File: src/rtl/mac_tx_arbiter_pkg.sv
// mac_pkg: shared definitions for the MAC transmit arbiter.
//   - EtherType constants for the two frame sources.
//   - Bus widths used by the arbiter interface.
//   - Channel select and arbiter state enums.
package mac_pkg;

    localparam logic [15:0] ETH_TYPE_IPV4 = 16'h0800;
    localparam logic [15:0] ETH_TYPE_ARP  = 16'h0806;

    localparam int TYPE_W = 16;
    localparam int LEN_W  = 16;
    localparam int DATA_W = 8;

    // Channel identity doubles as the round-robin pointer encoding.
    typedef enum logic {
        CH_IPV4 = 1'b0,
        CH_ARP  = 1'b1
    } ch_sel_t;

    typedef enum logic [1:0] {
        ST_IDLE  = 2'd0,
        ST_GRANT = 2'd1,
        ST_PASS  = 2'd2,
        ST_GAP   = 2'd3
    } arb_state_t;

endpackage

File: src/rtl/mac_tx_arbiter_if.sv
// mac_tx_arbiter_if: bundles the two frame-source channels and the MAC-side
// handshake/stream of the transmit arbiter.
//   ch0/ch1 : req_valid/req_ready handshake, type, len, data/valid/last beat
//   MAC     : o_mac_req/i_mac_ready handshake, send_type/len/data/valid/last
//   status  : o_err_len, o_err_timeout, o_busy
// Modports: slave = the arbiter, master = whoever drives the sources and MAC.
interface mac_tx_arbiter_if;
    import mac_pkg::*;

    logic              i_ch0_req_valid;
    logic              o_ch0_req_ready;
    logic [TYPE_W-1:0] i_ch0_type;
    logic [LEN_W-1:0]  i_ch0_len;
    logic [DATA_W-1:0] i_ch0_data;
    logic              i_ch0_valid;
    logic              i_ch0_last;

    logic              i_ch1_req_valid;
    logic              o_ch1_req_ready;
    logic [TYPE_W-1:0] i_ch1_type;
    logic [LEN_W-1:0]  i_ch1_len;
    logic [DATA_W-1:0] i_ch1_data;
    logic              i_ch1_valid;
    logic              i_ch1_last;

    logic              o_mac_req;
    logic              i_mac_ready;
    logic [TYPE_W-1:0] o_send_type;
    logic [LEN_W-1:0]  o_send_len;
    logic [DATA_W-1:0] o_send_data;
    logic              o_send_valid;
    logic              o_send_last;
    logic              o_err_len;
    logic              o_err_timeout;
    logic              o_busy;

    modport slave (
        input  i_ch0_req_valid, i_ch0_type, i_ch0_len, i_ch0_data, i_ch0_valid, i_ch0_last,
        input  i_ch1_req_valid, i_ch1_type, i_ch1_len, i_ch1_data, i_ch1_valid, i_ch1_last,
        input  i_mac_ready,
        output o_ch0_req_ready, o_ch1_req_ready, o_mac_req,
        output o_send_type, o_send_len, o_send_data, o_send_valid, o_send_last,
        output o_err_len, o_err_timeout, o_busy
    );

    modport master (
        output i_ch0_req_valid, i_ch0_type, i_ch0_len, i_ch0_data, i_ch0_valid, i_ch0_last,
        output i_ch1_req_valid, i_ch1_type, i_ch1_len, i_ch1_data, i_ch1_valid, i_ch1_last,
        output i_mac_ready,
        input  o_ch0_req_ready, o_ch1_req_ready, o_mac_req,
        input  o_send_type, o_send_len, o_send_data, o_send_valid, o_send_last,
        input  o_err_len, o_err_timeout, o_busy
    );

endinterface

File: src/rtl/mac_arb_pick.sv
// mac_arb_pick: combinational winner select for the transmit arbiter.
//   req0_i/req1_i : pending requests of ch0 (IPv4) / ch1 (ARP)
//   rr_i          : round-robin pointer, channel favoured on a tie
//   any_o         : at least one request pending
//   winner_o      : selected channel (meaningful only when any_o)
// Build option: MAC_ARB_ARP_PRIORITY_EN selects strict ARP priority and
// ignores the round-robin pointer.
module mac_arb_pick
    import mac_pkg::*;
(
    input  logic    req0_i,
    input  logic    req1_i,
    input  ch_sel_t rr_i,
    output logic    any_o,
    output ch_sel_t winner_o
);

    assign any_o = req0_i | req1_i;

`ifdef MAC_ARB_ARP_PRIORITY_EN
    // ARP wins whenever it asks; the pointer has no say.
    logic unused_rr;
    assign unused_rr = rr_i;
    assign winner_o  = req1_i ? CH_ARP : CH_IPV4;
`else
    // Tie goes to the pointer, otherwise to whichever channel is asking.
    assign winner_o = (req0_i && req1_i) ? rr_i : (req1_i ? CH_ARP : CH_IPV4);
`endif

endmodule

File: src/rtl/mac_tx_arbiter.sv
// mac_tx_arbiter: shares one MAC transmit engine between ch0 (IPv4/UDP) and
// ch1 (ARP). Arbitrates per frame, handshakes with the MAC, forwards the
// winner's type/len and byte stream through one register stage, enforces an
// inter-frame gap, and flags length mismatches and mid-frame stalls.
//   i_clk, i_rst : clock, synchronous active-high reset
//   bus (slave)  : channel request/stream inputs, MAC handshake and send
//                  outputs, error pulses and busy flag
// Parameters: P_IFG idle cycles in GAP (>=1), P_TIMEOUT stall limit in PASS.
// Build option: MAC_ARB_ARP_PRIORITY_EN (strict ARP priority, see mac_arb_pick).
module mac_tx_arbiter
    import mac_pkg::*;
#(
    parameter int P_IFG     = 12,
    parameter int P_TIMEOUT = 1024
) (
    input  logic             i_clk,
    input  logic             i_rst,
    mac_tx_arbiter_if.slave  bus
);

    localparam int GW = $clog2(P_IFG + 1);
    localparam int TW = $clog2(P_TIMEOUT + 1);

    arb_state_t        state_q, state_d;
    ch_sel_t           winner_q, winner_d;
    ch_sel_t           rr_q, rr_d;
    logic [LEN_W-1:0]  beat_q, beat_d;
    logic [TW-1:0]     stall_q, stall_d;
    logic [GW-1:0]     gap_q, gap_d;
    logic [TYPE_W-1:0] type_q, type_d;
    logic [LEN_W-1:0]  len_q, len_d;
    logic [DATA_W-1:0] data_q, data_d;
    logic              valid_q, valid_d;
    logic              last_q, last_d;
    logic              err_len_q, err_len_d;
    logic              err_to_q, err_to_d;

    logic              mac_req, ready0, ready1;
    logic              pick_any;
    ch_sel_t           pick_win;

    mac_arb_pick u_pick (
        .req0_i   (bus.i_ch0_req_valid),
        .req1_i   (bus.i_ch1_req_valid),
        .rr_i     (rr_q),
        .any_o    (pick_any),
        .winner_o (pick_win)
    );

    // Only the granted channel's beat lane is looked at in PASS.
    logic              w_valid, w_last;
    logic [DATA_W-1:0] w_data;
    assign w_valid = (winner_q == CH_ARP) ? bus.i_ch1_valid : bus.i_ch0_valid;
    assign w_last  = (winner_q == CH_ARP) ? bus.i_ch1_last  : bus.i_ch0_last;
    assign w_data  = (winner_q == CH_ARP) ? bus.i_ch1_data  : bus.i_ch0_data;

    always_comb begin
        state_d   = state_q;
        winner_d  = winner_q;
        rr_d      = rr_q;
        beat_d    = beat_q;
        stall_d   = stall_q;
        gap_d     = gap_q;
        type_d    = type_q;
        len_d     = len_q;
        data_d    = '0;
        valid_d   = 1'b0;
        last_d    = 1'b0;
        err_len_d = 1'b0;
        err_to_d  = 1'b0;
        mac_req   = 1'b0;
        ready0    = 1'b0;
        ready1    = 1'b0;

        case (state_q)
            ST_IDLE: begin
                if (pick_any) begin
                    // Latch type/len on entry so they are valid for the whole GRANT.
                    winner_d = pick_win;
                    type_d   = (pick_win == CH_ARP) ? bus.i_ch1_type : bus.i_ch0_type;
                    len_d    = (pick_win == CH_ARP) ? bus.i_ch1_len  : bus.i_ch0_len;
                    state_d  = ST_GRANT;
                end
            end
            ST_GRANT: begin
                mac_req = 1'b1;
                if (bus.i_mac_ready) begin
                    ready0  = (winner_q == CH_IPV4);
                    ready1  = (winner_q == CH_ARP);
                    beat_d  = '0;
                    stall_d = '0;
                    state_d = ST_PASS;
                end
            end
            ST_PASS: begin
                if (w_valid) begin
                    data_d  = w_data;
                    valid_d = 1'b1;
                    last_d  = w_last;
                    beat_d  = beat_q + 16'd1;
                    stall_d = '0;
                    // A last beat takes precedence over a coincident stall expiry.
                    if (w_last) begin
                        err_len_d = ((beat_q + 16'd1) != len_q);
                        rr_d      = (winner_q == CH_ARP) ? CH_IPV4 : CH_ARP;
                        gap_d     = '0;
                        state_d   = ST_GAP;
                    end
                end else if (stall_q == TW'(P_TIMEOUT - 1)) begin
                    err_to_d = 1'b1;
                    rr_d     = (rr_q == CH_ARP) ? CH_IPV4 : CH_ARP;
                    gap_d    = '0;
                    state_d  = ST_GAP;
                end else begin
                    stall_d = stall_q + TW'(1);
                end
            end
            ST_GAP: begin
                if (gap_q == GW'(P_IFG - 1)) begin
                    state_d = ST_IDLE;
                end else begin
                    gap_d = gap_q + GW'(1);
                end
            end
            default: state_d = ST_IDLE;
        endcase
    end

    always_ff @(posedge i_clk) begin
        if (i_rst) begin
            state_q   <= ST_IDLE;
            winner_q  <= CH_IPV4;
            rr_q      <= CH_IPV4;
            beat_q    <= '0;
            stall_q   <= '0;
            gap_q     <= '0;
            type_q    <= '0;
            len_q     <= '0;
            data_q    <= '0;
            valid_q   <= 1'b0;
            last_q    <= 1'b0;
            err_len_q <= 1'b0;
            err_to_q  <= 1'b0;
        end else begin
            state_q   <= state_d;
            winner_q  <= winner_d;
            rr_q      <= rr_d;
            beat_q    <= beat_d;
            stall_q   <= stall_d;
            gap_q     <= gap_d;
            type_q    <= type_d;
            len_q     <= len_d;
            data_q    <= data_d;
            valid_q   <= valid_d;
            last_q    <= last_d;
            err_len_q <= err_len_d;
            err_to_q  <= err_to_d;
        end
    end

    assign bus.o_mac_req       = mac_req;
    assign bus.o_ch0_req_ready = ready0;
    assign bus.o_ch1_req_ready = ready1;
    assign bus.o_send_type     = type_q;
    assign bus.o_send_len      = len_q;
    assign bus.o_send_data     = data_q;
    assign bus.o_send_valid    = valid_q;
    assign bus.o_send_last     = last_q;
    assign bus.o_err_len       = err_len_q;
    assign bus.o_err_timeout   = err_to_q;
    assign bus.o_busy          = (state_q != ST_IDLE);

endmodule

File: src/flat_wrapper.sv
// flat-port wrapper written by rule: the top's interface ports become plain ports
module mac_tx_arbiter_flat import mac_pkg::*;
#(
    parameter int P_IFG     = 12,
    parameter int P_TIMEOUT = 1024
)
  (i_clk, i_rst, bus_i_ch0_req_valid, bus_i_ch0_type, bus_i_ch0_len, bus_i_ch0_data, bus_i_ch0_valid, bus_i_ch0_last, bus_i_ch1_req_valid, bus_i_ch1_type, bus_i_ch1_len, bus_i_ch1_data, bus_i_ch1_valid, bus_i_ch1_last, bus_i_mac_ready, bus_o_ch0_req_ready, bus_o_ch1_req_ready, bus_o_mac_req, bus_o_send_type, bus_o_send_len, bus_o_send_data, bus_o_send_valid, bus_o_send_last, bus_o_err_len, bus_o_err_timeout, bus_o_busy);
  mac_tx_arbiter_if bus_i ();
  input  logic i_clk;
  input  logic i_rst;
  input wire logic [$bits(bus_i.i_ch0_req_valid)-1:0] bus_i_ch0_req_valid;
  input wire logic [$bits(bus_i.i_ch0_type)-1:0] bus_i_ch0_type;
  input wire logic [$bits(bus_i.i_ch0_len)-1:0] bus_i_ch0_len;
  input wire logic [$bits(bus_i.i_ch0_data)-1:0] bus_i_ch0_data;
  input wire logic [$bits(bus_i.i_ch0_valid)-1:0] bus_i_ch0_valid;
  input wire logic [$bits(bus_i.i_ch0_last)-1:0] bus_i_ch0_last;
  input wire logic [$bits(bus_i.i_ch1_req_valid)-1:0] bus_i_ch1_req_valid;
  input wire logic [$bits(bus_i.i_ch1_type)-1:0] bus_i_ch1_type;
  input wire logic [$bits(bus_i.i_ch1_len)-1:0] bus_i_ch1_len;
  input wire logic [$bits(bus_i.i_ch1_data)-1:0] bus_i_ch1_data;
  input wire logic [$bits(bus_i.i_ch1_valid)-1:0] bus_i_ch1_valid;
  input wire logic [$bits(bus_i.i_ch1_last)-1:0] bus_i_ch1_last;
  input wire logic [$bits(bus_i.i_mac_ready)-1:0] bus_i_mac_ready;
  output wire logic [$bits(bus_i.o_ch0_req_ready)-1:0] bus_o_ch0_req_ready;
  output wire logic [$bits(bus_i.o_ch1_req_ready)-1:0] bus_o_ch1_req_ready;
  output wire logic [$bits(bus_i.o_mac_req)-1:0] bus_o_mac_req;
  output wire logic [$bits(bus_i.o_send_type)-1:0] bus_o_send_type;
  output wire logic [$bits(bus_i.o_send_len)-1:0] bus_o_send_len;
  output wire logic [$bits(bus_i.o_send_data)-1:0] bus_o_send_data;
  output wire logic [$bits(bus_i.o_send_valid)-1:0] bus_o_send_valid;
  output wire logic [$bits(bus_i.o_send_last)-1:0] bus_o_send_last;
  output wire logic [$bits(bus_i.o_err_len)-1:0] bus_o_err_len;
  output wire logic [$bits(bus_i.o_err_timeout)-1:0] bus_o_err_timeout;
  output wire logic [$bits(bus_i.o_busy)-1:0] bus_o_busy;
  assign bus_i.i_ch0_req_valid = bus_i_ch0_req_valid;
  assign bus_i.i_ch0_type = bus_i_ch0_type;
  assign bus_i.i_ch0_len = bus_i_ch0_len;
  assign bus_i.i_ch0_data = bus_i_ch0_data;
  assign bus_i.i_ch0_valid = bus_i_ch0_valid;
  assign bus_i.i_ch0_last = bus_i_ch0_last;
  assign bus_i.i_ch1_req_valid = bus_i_ch1_req_valid;
  assign bus_i.i_ch1_type = bus_i_ch1_type;
  assign bus_i.i_ch1_len = bus_i_ch1_len;
  assign bus_i.i_ch1_data = bus_i_ch1_data;
  assign bus_i.i_ch1_valid = bus_i_ch1_valid;
  assign bus_i.i_ch1_last = bus_i_ch1_last;
  assign bus_i.i_mac_ready = bus_i_mac_ready;
  assign bus_o_ch0_req_ready = bus_i.o_ch0_req_ready;
  assign bus_o_ch1_req_ready = bus_i.o_ch1_req_ready;
  assign bus_o_mac_req = bus_i.o_mac_req;
  assign bus_o_send_type = bus_i.o_send_type;
  assign bus_o_send_len = bus_i.o_send_len;
  assign bus_o_send_data = bus_i.o_send_data;
  assign bus_o_send_valid = bus_i.o_send_valid;
  assign bus_o_send_last = bus_i.o_send_last;
  assign bus_o_err_len = bus_i.o_err_len;
  assign bus_o_err_timeout = bus_i.o_err_timeout;
  assign bus_o_busy = bus_i.o_busy;
  mac_tx_arbiter #(.P_IFG(P_IFG), .P_TIMEOUT(P_TIMEOUT)) u_core (.i_clk(i_clk), .i_rst(i_rst), .bus(bus_i));
endmodule
File: config.mk
export PLATFORM = ihp-sg13g2
export DESIGN_NAME = mac_tx_arbiter_flat
export DESIGN_NICKNAME = d
export VERILOG_FILES = /design/src/rtl/mac_tx_arbiter_pkg.sv /design/src/rtl/mac_tx_arbiter_if.sv /design/src/rtl/mac_arb_pick.sv /design/src/rtl/mac_tx_arbiter.sv /design/src/flat_wrapper.sv
export SDC_FILE = /design/constraint.sdc
export NUM_CORES = 1
export LEC_CHECK = 0
export BUFFER_PORTS_ARGS = -buffer_cell sg13g2_buf_2
export CORE_MARGIN = 22
export CORE_UTILIZATION = 27
export DETAILED_ROUTE_END_ITERATION = 8
export HOLD_SLACK_MARGIN = 0.08
export PLACE_DENSITY = 0.49
export SLEW_MARGIN = 20
export SYNTH_ARGS = -nofsm -noshare
export SYNTH_HDL_FRONTEND = slang
export SYNTH_HIERARCHICAL = 1
export SYNTH_SLANG_ARGS = --single-unit
File: constraint.sdc
create_clock -name i_clk -period 2.9 [get_ports i_clk]
set_clock_uncertainty 0.15 [all_clocks]
set_input_delay 0.435 -clock i_clk [delete_from_list [all_inputs] [get_ports i_clk]]
set_output_delay 0.435 -clock i_clk [all_outputs]
set_load 0.02 [all_outputs]
File: ihp-sg13g2_excerpts/config.mk
# Some lines of ihp-sg13g2/config.mk
# The design's config.mk overrides what is set with ?=.
export DONT_USE_CELLS += \
sg13g2_lgcp_1 \
sg13g2_sighold \
sg13g2_slgcp_1 \
sg13g2_dfrbp_2
export MIN_ROUTING_LAYER    ?= Metal2
export MAX_ROUTING_LAYER    ?= Metal5
File: ihp-sg13g2_excerpts/tech.lef
# Some lines of ihp-sg13g2/lef/sg13g2_tech.lef
LAYER Metal2
  TYPE ROUTING ;
  DIRECTION VERTICAL ;
  PITCH 0.48 ;
  WIDTH 0.20 ;
END Metal2
LAYER Metal3
  TYPE ROUTING ;
  DIRECTION HORIZONTAL ;
  PITCH 0.42 ;
  WIDTH 0.20 ;
END Metal3
LAYER Metal4
  TYPE ROUTING ;
  DIRECTION VERTICAL ;
  PITCH 0.48 ;
  WIDTH 0.20 ;
END Metal4
LAYER Metal5
  TYPE ROUTING ;
  DIRECTION HORIZONTAL ;
  PITCH 0.42 ;
  WIDTH 0.20 ;
END Metal5
# Some lines of ihp-sg13g2/lef/sg13g2_stdcell.lef
SITE CoreSite
  CLASS CORE ;
  SIZE 0.48 BY 3.78 ;
END CoreSite
File: ihp-sg13g2_excerpts/setRC.tcl
# Some lines of ihp-sg13g2/setRC.tcl
# Resistance in kohm and capacitance in pF, per um of wire. Final timing uses extracted values instead.
set_layer_rc -layer Metal2 -resistance 2.53519E-03 -capacitance 1.69121E-04
set_layer_rc -layer Metal3 -resistance 1.54329E-03 -capacitance 1.82832E-04
set_layer_rc -layer Metal4 -resistance 6.31424E-04 -capacitance 1.66454E-04
set_layer_rc -layer Metal5 -resistance 6.84051E-04 -capacitance 8.57431E-05
set_wire_rc -signal -resistance 2.07259E-03 -capacitance 1.73072E-04
set_wire_rc -clock -resistance 2.48603E-03 -capacitance 1.44812E-04
File: ihp-sg13g2_excerpts/cells.lib
/* Excerpt of the cell library that the flow read, with its values unchanged. Cells: for some kinds
   of gate, the type with the most total area after synthesis (run 1). It also covers part of the
   worst setup path after layout (run 1). Some of that path's arcs have their delay table, in full.
   Of an arc's conditions, only those that set its delay on the path are kept. Other cells,
   attributes and tables are omitted. */
/* ihp-sg13g2/lib/sg13g2_stdcell_typ_1p20V_25C.lib */
library (sg13g2_stdcell_typ_1p20V_25C) {
  delay_model : table_lookup;
  capacitive_load_unit (1,pf);
  leakage_power_unit : "1pW";
  time_unit : "1ns";
  voltage_unit : "1V";
  nom_temperature : 25;
  nom_voltage : 1.2;
  operating_conditions (sg13g2_stdcell_typ_1p20V_25C) {
    process : 1;
    temperature : 25;
    voltage : 1.2;
  }
  lu_table_template (TIMING_DELAY_7x7ds1) {
    variable_1 : input_net_transition;
    variable_2 : total_output_net_capacitance;
  }
  cell (sg13g2_a21oi_1) {
    area : 9.072;
    cell_leakage_power : 114.477;
    pin (Y) {
      direction : "output";
      function : "!((A1*A2)+B1)";
      timing () {
        related_pin : "A1";
        timing_sense : negative_unate;
        timing_type : combinational;
        cell_fall (TIMING_DELAY_7x7ds1) {
          index_1 ("0.0186, 0.0966, 0.174, 0.3294, 0.6408, 1.263, 2.5074");
          index_2 ("0.001, 0.0234, 0.039, 0.0648, 0.108, 0.18, 0.3");
          values ( \
            "0.0394872, 0.134277, 0.198303, 0.303911, 0.480465, 0.77393, 1.26324", \
            "0.0686326, 0.176287, 0.240891, 0.346468, 0.522885, 0.816986, 1.30587", \
            "0.0868663, 0.213236, 0.281434, 0.38842, 0.564757, 0.85844, 1.34795", \
            "0.112125, 0.271752, 0.351187, 0.467424, 0.647851, 0.941855, 1.43065", \
            "0.147382, 0.359059, 0.459309, 0.598676, 0.801644, 1.10879, 1.59943", \
            "0.194549, 0.483526, 0.615471, 0.796653, 1.04631, 1.40214, 1.92879", \
            "0.256659, 0.649864, 0.832757, 1.07519, 1.40579, 1.85542, 2.48437" \
          );
        }
      }
    }
    pin (A1) {
      direction : "input";
      capacitance : 0.00301392;
    }
    pin (A2) {
      direction : "input";
      capacitance : 0.00304949;
    }
    pin (B1) {
      direction : "input";
      capacitance : 0.00287829;
    }
  }
  cell (sg13g2_buf_1) {
    area : 7.2576;
    cell_leakage_power : 110.317;
    pin (X) {
      direction : "output";
      function : "A";
    }
    pin (A) {
      direction : "input";
      capacitance : 0.00226339;
    }
  }
  cell (sg13g2_dfrbpq_1) {
    area : 48.9888;
    cell_leakage_power : 510.516;
    pin (Q) {
      direction : "output";
      function : "IQ";
    }
    pin (CLK) {
      direction : "input";
      capacitance : 0.00276968;
    }
    pin (D) {
      direction : "input";
      capacitance : 0.00141962;
    }
    pin (RESET_B) {
      direction : "input";
      capacitance : 0.00508666;
    }
    ff (IQ,IQN) {
      clear : "RESET_B'";
      clocked_on : "CLK";
      next_state : "D";
    }
  }
  cell (sg13g2_nand4_1) {
    area : 10.8864;
    pin (Y) {
      direction : "output";
      function : "!(A*B*C*D)";
      timing () {
        related_pin : "B";
        timing_sense : negative_unate;
        timing_type : combinational;
        cell_fall (TIMING_DELAY_7x7ds1) {
          index_1 ("0.0186, 0.0966, 0.174, 0.3294, 0.6408, 1.263, 2.5074");
          index_2 ("0.001, 0.0234, 0.039, 0.0648, 0.108, 0.18, 0.3");
          values ( \
            "0.0712232, 0.249198, 0.371532, 0.573904, 0.912287, 1.4768, 2.41725", \
            "0.0971045, 0.281225, 0.404159, 0.607289, 0.945852, 1.51009, 2.45048", \
            "0.115536, 0.311595, 0.435433, 0.638403, 0.97753, 1.54208, 2.48256", \
            "0.142168, 0.366828, 0.495835, 0.701153, 1.0408, 1.60588, 2.54714", \
            "0.179651, 0.458491, 0.602686, 0.821321, 1.16821, 1.73442, 2.67545", \
            "0.235331, 0.597597, 0.774187, 1.02576, 1.4034, 1.98936, 2.93715", \
            "0.322433, 0.80121, 1.02814, 1.34115, 1.78887, 2.44142, 3.4374" \
          );
        }
      }
    }
    pin (A) {
      direction : "input";
      capacitance : 0.00287103;
    }
    pin (B) {
      direction : "input";
      capacitance : 0.00301034;
    }
    pin (C) {
      direction : "input";
      capacitance : 0.00302907;
    }
    pin (D) {
      direction : "input";
      capacitance : 0.00299934;
    }
  }
  cell (sg13g2_nor2_1) {
    area : 7.2576;
    cell_leakage_power : 82.9235;
    pin (Y) {
      direction : "output";
      function : "!(A+B)";
    }
    pin (A) {
      direction : "input";
      capacitance : 0.00304068;
    }
    pin (B) {
      direction : "input";
      capacitance : 0.00291906;
    }
  }
  cell (sg13g2_o21ai_1) {
    area : 9.072;
    cell_leakage_power : 126.64;
    pin (Y) {
      direction : "output";
      function : "!((A1+A2)*B1)";
    }
    pin (A1) {
      direction : "input";
      capacitance : 0.00337155;
    }
    pin (A2) {
      direction : "input";
      capacitance : 0.0033406;
    }
    pin (B1) {
      direction : "input";
      capacitance : 0.00320963;
    }
  }
  cell (sg13g2_xnor2_1) {
    area : 14.5152;
    pin (Y) {
      direction : "output";
      function : "!(A^B)";
      timing () {
        related_pin : "A";
        timing_sense : positive_unate;
        timing_type : combinational;
        when : "B";
        cell_rise (TIMING_DELAY_7x7ds1) {
          index_1 ("0.0186, 0.0966, 0.174, 0.3294, 0.6408, 1.263, 2.5074");
          index_2 ("0.001, 0.0234, 0.039, 0.0648, 0.108, 0.18, 0.3");
          values ( \
            "0.0729248, 0.140903, 0.184162, 0.255574, 0.375121, 0.574498, 0.906366", \
            "0.10391, 0.172873, 0.216345, 0.287862, 0.407449, 0.606753, 0.939012", \
            "0.125105, 0.195179, 0.238819, 0.31038, 0.43007, 0.62939, 0.961544", \
            "0.155739, 0.228027, 0.271689, 0.343391, 0.463161, 0.66248, 0.994477", \
            "0.198068, 0.277419, 0.320882, 0.392566, 0.512153, 0.711541, 1.04369", \
            "0.25358, 0.345386, 0.390384, 0.462101, 0.581458, 0.78095, 1.11214", \
            "0.325783, 0.438232, 0.486742, 0.560578, 0.68154, 0.882217, 1.21422" \
          );
        }
      }
    }
    pin (A) {
      direction : "input";
      capacitance : 0.00562179;
    }
    pin (B) {
      direction : "input";
      capacitance : 0.00508831;
    }
  }
}
* Cells and area after synthesis (run 1), for the excerpt's cell types
** Instances and area
- dfrbpq_1 :: number 79, area of all instances 3870.1 µm²
- a21oi_1 :: number 112, area of all instances 1016.1 µm²
- nor2_1 :: number 103, area of all instances 747.5 µm²
- buf_1 :: number 34, area of all instances 246.8 µm²
- o21ai_1 :: number 21, area of all instances 190.5 µm²
- xnor2_1 :: number 13, area of all instances 188.7 µm²
- nand4_1 :: number 9, area of all instances 98.0 µm²
- other types (27) :: number 215, area of all instances 2155.3 µm²
- all cells :: number 586, area of all instances 8512.9 µm²

* Slew, load and delay along the final worst setup path (run 1)
Loads are pin plus wire capacitance. Wire resistance can move a delay away from a plain table lookup.
** Start of the path
- Path type :: reg2reg
- Clock arrival at the launching flip-flop :: 0.2979 ns
** Arc by arc
- dfrbpq_1 :: timing arc CLK to Q, edges rise to rise, wire delay to the input 0.0000 ns, input transition 0.0287 ns, output load 0.0346 pF, arc delay 0.2574 ns
- nand4_1 :: timing arc B to Y, edges rise to fall, wire delay to the input 0.0004 ns, input transition 0.1455 ns, output load 0.0255 pF, arc delay 0.3172 ns
- buf_1 :: timing arc A to X, edges fall to fall, wire delay to the input 0.0003 ns, input transition 0.3047 ns, output load 0.0388 pF, arc delay 0.2239 ns
- or2_1 :: timing arc A to X, edges fall to fall, wire delay to the input 0.0004 ns, input transition 0.1271 ns, output load 0.0248 pF, arc delay 0.1994 ns
- nor3_1 :: timing arc A to Y, edges fall to rise, wire delay to the input 0.0001 ns, input transition 0.0912 ns, output load 0.0115 pF, arc delay 0.1943 ns
- xnor2_1 :: timing arc A to Y, edges rise to rise, wire delay to the input 0.0001 ns, input transition 0.2138 ns, output load 0.0051 pF, arc delay 0.1460 ns
- and4_1 :: timing arc C to X, edges rise to rise, wire delay to the input 0.0000 ns, input transition 0.0901 ns, output load 0.0068 pF, arc delay 0.1832 ns
- a21oi_1 :: timing arc A1 to Y, edges rise to fall, wire delay to the input 0.0001 ns, input transition 0.0520 ns, output load 0.0028 pF, arc delay 0.0601 ns
** At the end point
- Arrival :: 1.8809 ns
- Data required time :: 2.9233 ns
- Path slack :: 1.0424 ns

==> impl_results.md, run 1 <==
- IO Pins: 137
- Grt total ovfl: 0
- Outcome: finished, violations left
- Worst slew margin: 86.0%
- Post-Synthesis Cells: 586
- Vias in the first global route: 4684
- Area leader, netlist: dfrbpq_1
- Unique masters post-synth: 34
- Tap cells: 0
- Largest net degree at the start of global routing: 17
- Commonest non-fill, non-tap cell in the layout: buf_2
- Vias/cell: 5.25
- Initial Utilization: 27.6%
- Number of buffers created by CTS: 17
- CP startpoint kind: flop
- Synthesis-to-layout area growth: 29.6%
- Final cell count without fillers: 820
- Largest cells by area after synthesis: dfrbpq_1, a21oi_1, nor2_1
- Slew Limit Fails: 0
- Worst IR Drop VDD: 0.00212 V
- Core Box Area: 30800 um2
- Die ar.: 49100 um2
- Row cnt: 46
- Die Ht: 222 um
- Hold_buf cts: 0
- Seq cells post-synth: 79
- Max cap viols: 0
- TNS Setup: 0 ps
- Post-synthesis compound-gate area fraction: 16.2%
- CTS root buf: buf_8
- Initial antenna violation count: 0
- Hold Violations, Final: 0
- N_diodes: 0
- Clk Latency, worst-skew pair: 300 ps
- CP max stage delay: 320 ps
- # Post-CTS Setup Buffers: 0
- Drt first pass iters: 4
- Final setup viols: 0
- Deepest clock path buffer count: 2
- Failing checks: max-fanout violations
- Critical-path cell list: nand4_1 > buf_1 > or2_1 > nor3_1 > xnor2_1 > and4_1 > a21oi_1
- Slowest CP cell: nand4_1
- Yosys warnings: 5
- Net count, final: 910
- Final antenna-violating net count: 0
- Mux contribution to synthesized area: 1.71%
- DRC Markers: 0
- Die X: 222 um
- Layout cell share with drive strength beyond 1: 20.0%
- First-pass GRT wire length: 30100 um
- Placed cell count: 802
- Tot GR Track Use: 5.45%
- Final period utilization: 64.1%
- H-tree lvl count: 4
- PortBufs: 136
- Mean Syn Cell Area: 14.5 um2
- Clock sink count: 79
- CP endpoint kind: flop
- Avg WL per Cell: 24.0 um
- Setup WS pre-CTS: 1050 ps
- DP HPWL: 16100 um
- Post-layout utilization of the core: 35.8%
- Syn Std Cell Area: 8510 um2
- Crit path max fanout: 8
- DR iter-0 viols: 137
- Worst slew pin tran: 351 ps
- Pwr dens: 283 nW/um2
- Hold Crit Class: flop to flop
- Seq/Total Area, Yosys: 45.5%
- Yosys top cell area share: 45.5%
- Fin crit period: 1860 ps
- Critical Path RT: 2920 ps
- Max-fanout violation count: 1
- Reg clk slew, reported paths: 30 ps
- Post-CTS Resized: 0
- RSZ-0062 raised after global routing: no
- Critical path class: flop to flop
- Fill cells: 2057
- LEAKAGE: 1280 nW
- Commonest cells after routing, fill and taps aside: buf_2, a21oi_1, nor2_1
- Setup ws final: 1040 ps
- Simple-Gate Fraction of Synth Area: 27.3%
- Largest family of logic cells by synthesized area: simple AND/OR/NAND/NOR gates
- Via count: 4303
- RD Place Congestion: 0.596
- CP Data Arrival Time: 1880 ps
- Post-Route WL: 19700 um
- Max Freq: 0.538 GHz
- CTS tree: done
- XOR/XNOR share of the synthesized area: 3.24%
critical path: cells and delay by family, from the launching register on:
family,cells,cell delay (ps)
DFF,1,260
and+or+nand+nor,4,890
xor gates and xnor gates,1,150
buffers and inverters,1,220
AOI/OAI and AO/OA,1,60
synthesized netlist by cell type, drive strengths merged:
| library cell | n |
|---|---|
| a21o | 3 |
| a21oi | 112 |
| a221oi | 5 |
| a22oi | 6 |
| and2 | 17 |
| and3 | 2 |
| and4 | 4 |
| buf | 46 |
| dfrbpq | 79 |
| inv | 22 |
| mux2 | 8 |
| nand2 | 22 |
| nand2b | 12 |
| nand3 | 10 |
| nand3b | 4 |
| nand4 | 9 |
| nor2 | 106 |
| nor2b | 40 |
| nor3 | 22 |
| nor4 | 5 |
| o21ai | 21 |
| or2 | 5 |
| or3 | 3 |
| or4 | 3 |
| tiehi | 1 |
| xnor2 | 13 |
| xor2 | 6 |
where the power goes:
| group | internal [mW] | switching [mW] |
|---|---|---|
| logic | 0.151 | 0.211 |
| clock network | 0.826 | 0.364 |
| registers | 1.54 | 0.0288 |
routing by layer:
layer   track usage (%)  routed length, um  part of all wire (%)  vias up
Metal3             10.8              11000                    56       17
Metal1                -                  -                     -     2425
Metal5                0                  0                     0        -
Metal2             11.0               8560                    44     1861
Metal4                0                 80                  0.41        0
cell families (layout without fill, tap and decap cells):
| family | after synthesis | after routing |
|---|---|---|
| AOI/OAI and AO/OA | 147 | 147 |
| xor gates and xnor gates | 19 | 19 |
| buffers and inverters | 68 | 224 |
| DFF | 79 | 79 |
| muxes | 8 | 8 |
| other | 1 | 79 |
| and+or+nand+nor | 264 | 264 |
layout make-up:
class                      count  area (um2)  share of cell area (%)
multi-input combinational    438        4120                    37.4
sequential                    79        3870                    35.1
timing repair buffer         184        1590                    14.4
clock buffer                  17         749                    6.79
tie                           79         573                    5.20
inverter                      22         122                    1.10
clock inverter                 1        5.44                  0.0494
path summary, 6_finish.rpt:
check        cells past startpoint                         endpoint  slack (ps)                             from
max reg2reg                      7  u_core/bus.o_err_len$_SDFF_PP0_        1040    u_core/beat_q[1]$_SDFFE_PP0P_
max                              7  u_core/bus.o_err_len$_SDFF_PP0_        1040    u_core/beat_q[1]$_SDFFE_PP0P_
min                              2  u_core/stall_q[10]$_SDFFE_PP0P_         140  u_core/stall_q[10]$_SDFFE_PP0P_
min reg2reg                      2  u_core/stall_q[10]$_SDFFE_PP0P_         140  u_core/stall_q[10]$_SDFFE_PP0P_
registers in the layout, indices dropped and copies added (netlist names):
signal,flops
u_core/state_q,2
u_core/rr_q,1
u_core/winner_q,1
u_core/bus.o_err_timeout,1
u_core/bus.o_send_len,16
u_core/bus.o_err_len,1
u_core/gap_q,4
u_core/beat_q,16
u_core/bus.o_send_last,1
u_core/bus.o_send_type,16
u_core/stall_q,11
u_core/bus.o_send_data,8
u_core/bus.o_send_valid,1
metrics by stage:
stage | total power, mW | area, um2 | hold WS (ps)
CTS | 3.16 | 11000 | 142
detailed placement | 1.95 | 10300 | 134
floorplan | 1.81 | 9080 | 114
global route | 3.25 | 11000 | 153
global placement | 1.95 | 10300 | 140
finish | 3.13 | 11000 | 138
No activity file was read; power rests on OpenSTA's default activity.
==> run 2, diff against run 1 <==
Settings changed: PLACE_DENSITY 0.49 to 0.51.
Clock period 2.9 ns to 1.7 ns, I/O delays scaled along.
==> run 2 against run 1 <==
Net effect: the run still ends with max-fanout violations unresolved; global-route usage is 0.31 points higher; die area unchanged; via count grew 6.1%; clock power up 70%; worst setup slack worse by 870 ps; sequential power up 71%; critical endpoint unchanged; largest cell class unchanged; largest power group unchanged.
==> impl_results.md, run 2 (synthesis results as in run 1) <==
- Outcome: finished, violations left
- Failing checks: max-fanout violations
- Critical path class: flop to flop
- Commonest cells after routing, fill and taps aside: buf_2, a21oi_1, nor2_1
- Clk Latency, worst-skew pair: 300 ps (about the same)
- CP Data Arrival Time: 1560 ps (-320 ps)
- IO Pins: 137 (unchanged)
- CTS root buf: buf_8
- Switching part of the total: 19.1% (-0.21 points)
- Pwr dens: 453 nW/um2 (+60%)
- Cell Int Power: 4.38 mW (+74%)
- Post-Route WL: 20700 um (+5.0%)
- TNS Setup: 0 ps (unchanged)
- Core Box Area: 30800 um2 (unchanged)
- Worst IR Drop VDD: 0.00952 V (+350%)
- Hold Crit Class: input pin to flop
- DR iter-0 viols: 160 (+17%)
- LEAKAGE: 1240 nW (-3.1%)
- Setup WS pre-CTS: 173 ps (-880 ps)
- DRC Markers: 0 (unchanged)
- Fin crit period: 1530 ps (-326 ps)
- Slowest CP cell: dfrbpq_1
- Die X: 222 um (unchanged)
- Post-CTS Resized: 0 (unchanged)
- RSZ-0062 raised after global routing: no
- First-pass GRT wire length: 31800 um (+5.8%)
- CP endpoint kind: flop
- Largest delay share family, worst path: simple AND/OR/NAND/NOR gates
- Critical-path cell list: nand4_1 > buf_2 > or2_1 > nor3_1 > xnor2_1 > and4_1 > a21oi_1
- Reg power frac: 49.5% (-0.8 points)
- Initial antenna violation count: 0 (unchanged)
- Setup ws final: 169 ps (-874 ps)
- Max cap viols: 0 (unchanged)
- Via count: 4567 (+6.1%)
- Post-layout utilization of the core: 38.8% (+3.0 points)
- Finished Cell Area: 12000 um2 (+8.5%)
- Tot GR Track Use: 5.77% (+0.31 points)
- Deepest clock path buffer count: 2 (unchanged)
- Grt total ovfl: 0 (unchanged)
- Slew Limit Fails: 0 (unchanged)
- Metal3 WL: 10900 um (-1.6%)
- CTS tree: done
- Die Ht: 222 um (unchanged)
- Clock network power share: 37.2% (-0.9 points)
- Net switching power: 1.03 mW (+71%)
- Hold_buf cts: 43 (+43)
- PortBufs: 136 (unchanged)
- # Post-CTS Setup Buffers: 0 (unchanged)
- CP max stage delay: 220 ps (-100 ps)
- Vias in the first global route: 4958 (+5.8%)
- DP HPWL: 16400 um (+2.0%)
- Final period utilization: 90.1% (+26 points)
- Max-fanout violation count: 1 (unchanged)
- CP startpoint kind: flop
- Worst path bufs/invs: 1 (unchanged)
- Initial Utilization: 27.6% (unchanged)
- N_diodes: 0 (unchanged)
- Layout cell share with drive strength beyond 1: 19.7% (-0.27 points)
- Final setup viols: 0 (unchanged)
- H-tree lvl count: 4 (unchanged)
- Crit path max fanout: 8 (unchanged)
- Largest net degree at the start of global routing: 17 (unchanged)
- Worst slew pin tran: 296 ps (-54.8 ps)
- WL Metal2: 9620 um (+12%)
- Final antenna-violating net count: 0 (unchanged)
- Fill cells: 2005 (-2.5%)
- Drt first pass iters: 4 (unchanged)
- Synthesis-to-layout area growth: 40.5%
- Max Freq: 0.653 GHz (+21%)
- Hold Violations, Final: 0 (unchanged)
- Row cnt: 46 (unchanged)
- Reg clk slew, reported paths: 30 ps (about the same)
- Worst hold margin: 90.9 ps (-47.2 ps)
- Metal4 WL: 190 um (+140%)
- Comb pwr share: 13.2% (+1.6 points)
- Critical Path RT: 1720 ps (-1200 ps)
- Commonest non-fill, non-tap cell in the layout: buf_2
- RD Place Congestion: 0.597 (about the same)
- Tap cells: 0 (unchanged)
- Die ar.: 49100 um2 (unchanged)
- Net count, final: 972 (+6.8%)
- Worst slew margin: 88.2% (+2.2 points)
- DP Area: 10500 um2 (+2.2%)
- Clock sink count: 79 (unchanged)
- Vias/cell: 5.18 (-1.3%)
- Number of buffers created by CTS: 17 (unchanged)
- Avg WL per Cell: 23.4 um (-2.3%)
-- run 2: power by group through the flow --
stage	Clock, mW	Combinational [mW]	Sequential, mW
after floorplan	0	0.355	2.73
after global placement	0	0.650	2.71
after detailed placement	0	0.647	2.71
after CTS	2.06	0.719	2.69
after global routing	2.13	0.799	2.69
final	2.02	0.717	2.68
-- run 2: cell type report --
| type | instances | area (um2) | area share, % |
|---|---|---|---|
| flip-flops and latches | 79 | 3870 | 32.4 |
| tie cells | 79 | 573 | 4.79 |
| clock buffers | 17 | 749 | 6.26 |
| repair buffers | 246 | 2520 | 21.1 |
| multi-input cells | 438 | 4120 | 34.5 |
| inverters | 22 | 122 | 1.02 |
| clock inverters | 1 | 5.44 | 0.0455 |
-- run 2: final timing paths --
kind | startpoint | end | slack (ps) | cells past startpoint
setup / recovery | u_core/beat_q[2]$_SDFFE_PP0P_ | u_core/bus.o_err_len$_SDFF_PP0_ | 170 | 7
setup reg to reg | u_core/beat_q[2]$_SDFFE_PP0P_ | u_core/bus.o_err_len$_SDFF_PP0_ | 170 | 7
hold reg to reg | u_core/stall_q[6]$_SDFFE_PP0P_ | u_core/stall_q[6]$_SDFFE_PP0P_ | 140 | 2
hold / removal | bus_i_ch1_type[12] | u_core/bus.o_send_type[12]$_SDFFE_PP0P_ | 90 | 5
-- run 2: per-layer routing --
metal | up-vias | part of all wire, % | track usage, %
Metal5 | - | 0 | 0
Metal4 | 0 | 0.92 | 0
Metal3 | 37 | 53 | 11.0
Metal2 | 1970 | 47 | 12.1
Metal1 | 2560 | - | -
-- run 2: tightest hold or removal path, stage by stage --
cell and delay (ps):
buf_2 60, a21oi_1 80, nor2_1 40, a21oi_1 40
nor2_1 30
-- run 2: per-stage QoR --
step                instances  power [mW]
floorplan                 664        3.08
global placement          821        3.36
detailed placement        821        3.36
CTS                       882        5.47
global route              882        5.63
finish                    882        5.42
==> run 3, diff against run 2 <==
Settings changed: RECOVER_POWER from default to 25.
==> run 3 against run 2 <==
Net effect: non-clock buffer count unchanged; largest power group unchanged; via count up 0.28%; critical path type unchanged; the run still ends with max-fanout violations unresolved; largest cell class unchanged; first-iteration DRC count unchanged; combinational power down 1%; global-route usage unchanged.
==> impl_results.md, run 3 (synthesis results as in run 1) <==
- N_diodes: 0 (unchanged)
- Commonest non-fill, non-tap cell in the layout: a21oi_1
- Max-fanout violation count: 1 (unchanged)
- # Post-CTS Setup Buffers: 0 (unchanged)
- Final cell count without fillers: 882 (unchanged)
- Slew Limit Fails: 0 (unchanged)
- Via count: 4580 (+0.28%)
- Pwr dens: 454 nW/um2 (+0.30%)
- Die ar.: 49100 um2 (unchanged)
- Net switching power: 1.03 mW (about the same)
- Worst IR Drop VDD: 0.00947 V (-0.44%)
- Outcome: finished, violations left
- RD Place Congestion: 0.597 (unchanged)
- Drt first pass iters: 4 (unchanged)
- Final setup viols: 0 (unchanged)
- CP startpoint kind: flop
- Hold_buf cts: 43 (unchanged)
- Comb pwr share: 13.1% (about the same)
- Worst path bufs/invs: 1 (unchanged)
- Worst hold margin: 91.4 ps (+0.510 ps)
- Clk Latency, worst-skew pair: 300 ps (about the same)
- TNS Setup: 0 ps (unchanged)
- Largest net degree at the start of global routing: 17 (unchanged)
- Critical path class: flop to flop
- PortBufs: 136 (unchanged)
- Setup WS pre-CTS: 173 ps (unchanged)
- Initial antenna violation count: 0 (unchanged)
- Hold Violations, Final: 0 (unchanged)
- Crit path max fanout: 8 (unchanged)
- Placed cell count: 821 (unchanged)
- First-pass GRT wire length: 31800 um (unchanged)
- Vias/cell: 5.19 (+0.28%)
- Post-CTS Resized: 0 (unchanged)
- Post-Route WL: 20700 um (about the same)
- Critical Path RT: 1720 ps (about the same)
- Reg power frac: 49.6% (about the same)
- Post-layout utilization of the core: 38.7% (-0.18 points)
- Commonest cells after routing, fill and taps aside: a21oi_1, buf_2, nor2_1
- DP HPWL: 16400 um (unchanged)
- Clock network power share: 37.3% (about the same)
- Failing checks: max-fanout violations
- Reg clk slew, reported paths: 30 ps (about the same)
- Net count, final: 972 (unchanged)
- Worst slew margin: 88.2% (about the same)
- Slowest CP cell: dfrbpq_1
- Core Box Area: 30800 um2 (unchanged)
- Final period utilization: 90.1% (about the same)
- Initial Utilization: 27.6% (unchanged)
- DRC Markers: 0 (unchanged)
- Die X: 222 um (unchanged)
- LEAKAGE: 1240 nW (about the same)
- RSZ-0062 raised after global routing: no
- Cell Int Power: 4.37 mW (-0.21%)
- Max Freq: 0.653 GHz (about the same)
- Fill cells: 2020 (+0.75%)
- Deepest clock path buffer count: 2 (unchanged)
- Synthesis-to-layout area growth: 39.9%
- Avg WL per Cell: 23.4 um (about the same)
- CP max stage delay: 220 ps (about the same)
- Hold Crit Class: input pin to flop
- Worst slew pin tran: 295 ps (-1.49 ps)
- Max cap viols: 0 (unchanged)
- Power, Total: 5.41 mW (-0.17%)
- Layout cell share with drive strength beyond 1: 16.2% (-3.5 points)
- Final antenna-violating net count: 0 (unchanged)
- Number of buffers created by CTS: 17 (unchanged)
- CP endpoint kind: flop
- Die Ht: 222 um (unchanged)
- Seq. cell area: 3870 um2 (unchanged)
- CTS root buf: buf_8
- Fin crit period: 1530 ps (+0.785 ps)
- IO Pins: 137 (unchanged)
- CP Data Arrival Time: 1560 ps (about the same)
- Row cnt: 46 (unchanged)
- Largest delay share family, worst path: simple AND/OR/NAND/NOR gates
- Clock sink count: 79 (unchanged)
- Tap cells: 0 (unchanged)
- Multi-input gate area: 4120 um2 (unchanged)
- Critical-path cell list: nand4_1 > buf_2 > or2_1 > nor3_1 > xnor2_1 > and4_1 > a21oi_1
- DP Area: 10500 um2 (unchanged)
- Finished Cell Area: 11900 um2 (-0.47%)
- Grt total ovfl: 0 (unchanged)
- Tot GR Track Use: 5.77% (unchanged)
- Switching part of the total: 19.1% (+0.030 points)
- DR iter-0 viols: 160 (unchanged)
- Vias in the first global route: 4958 (unchanged)
- CTS tree: done
- H-tree lvl count: 4 (unchanged)
- Setup ws final: 168 ps (-0.785 ps)
run 3: cell types whose count changed in the layout (fill, tap and decap cells not counted):
cell   change
buf_2     -31
buf_1     +31
run 3: final timing paths:
| path | start | to | slack (ps) | cells after the start |
|---|---|---|---|---|
| setup / recovery | u_core/beat_q[2]$_SDFFE_PP0P_ | u_core/bus.o_err_len$_SDFF_PP0_ | 170 | 7 |
| hold / removal | bus_i_ch1_type[12] | u_core/bus.o_send_type[12]$_SDFFE_PP0P_ | 90 | 5 |
| setup reg to reg | u_core/beat_q[2]$_SDFFE_PP0P_ | u_core/bus.o_err_len$_SDFF_PP0_ | 170 | 7 |
| hold reg to reg | u_core/stall_q[6]$_SDFFE_PP0P_ | u_core/stall_q[6]$_SDFFE_PP0P_ | 140 | 2 |
run 3: power groups by stage:
stage / registers [mW] / clock network [mW] / logic (mW)
2_1_floorplan: 2.73 / 0 / 0.355
3_3_place_gp: 2.71 / 0 / 0.650
3_5_place_dp: 2.71 / 0 / 0.647
4_1_cts: 2.69 / 2.06 / 0.719
5_1_grt: 2.69 / 2.13 / 0.790
6_report: 2.68 / 2.02 / 0.708
run 3: area by class of cell:
cell class,count,share of cell area [%]
multi-input cells,438,34.6
flip-flops and latches,79,32.5
repair buffers,246,20.7
clock buffers,17,6.29
tie cells,79,4.82
inverters,22,1.02
clock inverters,1,0.0457
run 3: worst min-delay path, cell delays in order:
cell     delay [ps]
buf_2            60
a21oi_1          80
nor2_1           40
a21oi_1          40
nor2_1           30
run 3: routing by layer:
| layer | routed length (um) | vias to the layer above | part of all wire [%] | global-route usage, % |
|---|---|---|---|---|
| Metal1 | - | 2557 | - | - |
| Metal2 | 9560 | 1979 | 46 | 12.1 |
| Metal3 | 10900 | 44 | 53 | 11.0 |
| Metal4 | 201 | 0 | 0.97 | 0 |
| Metal5 | 0 | - | 0 | 0 |
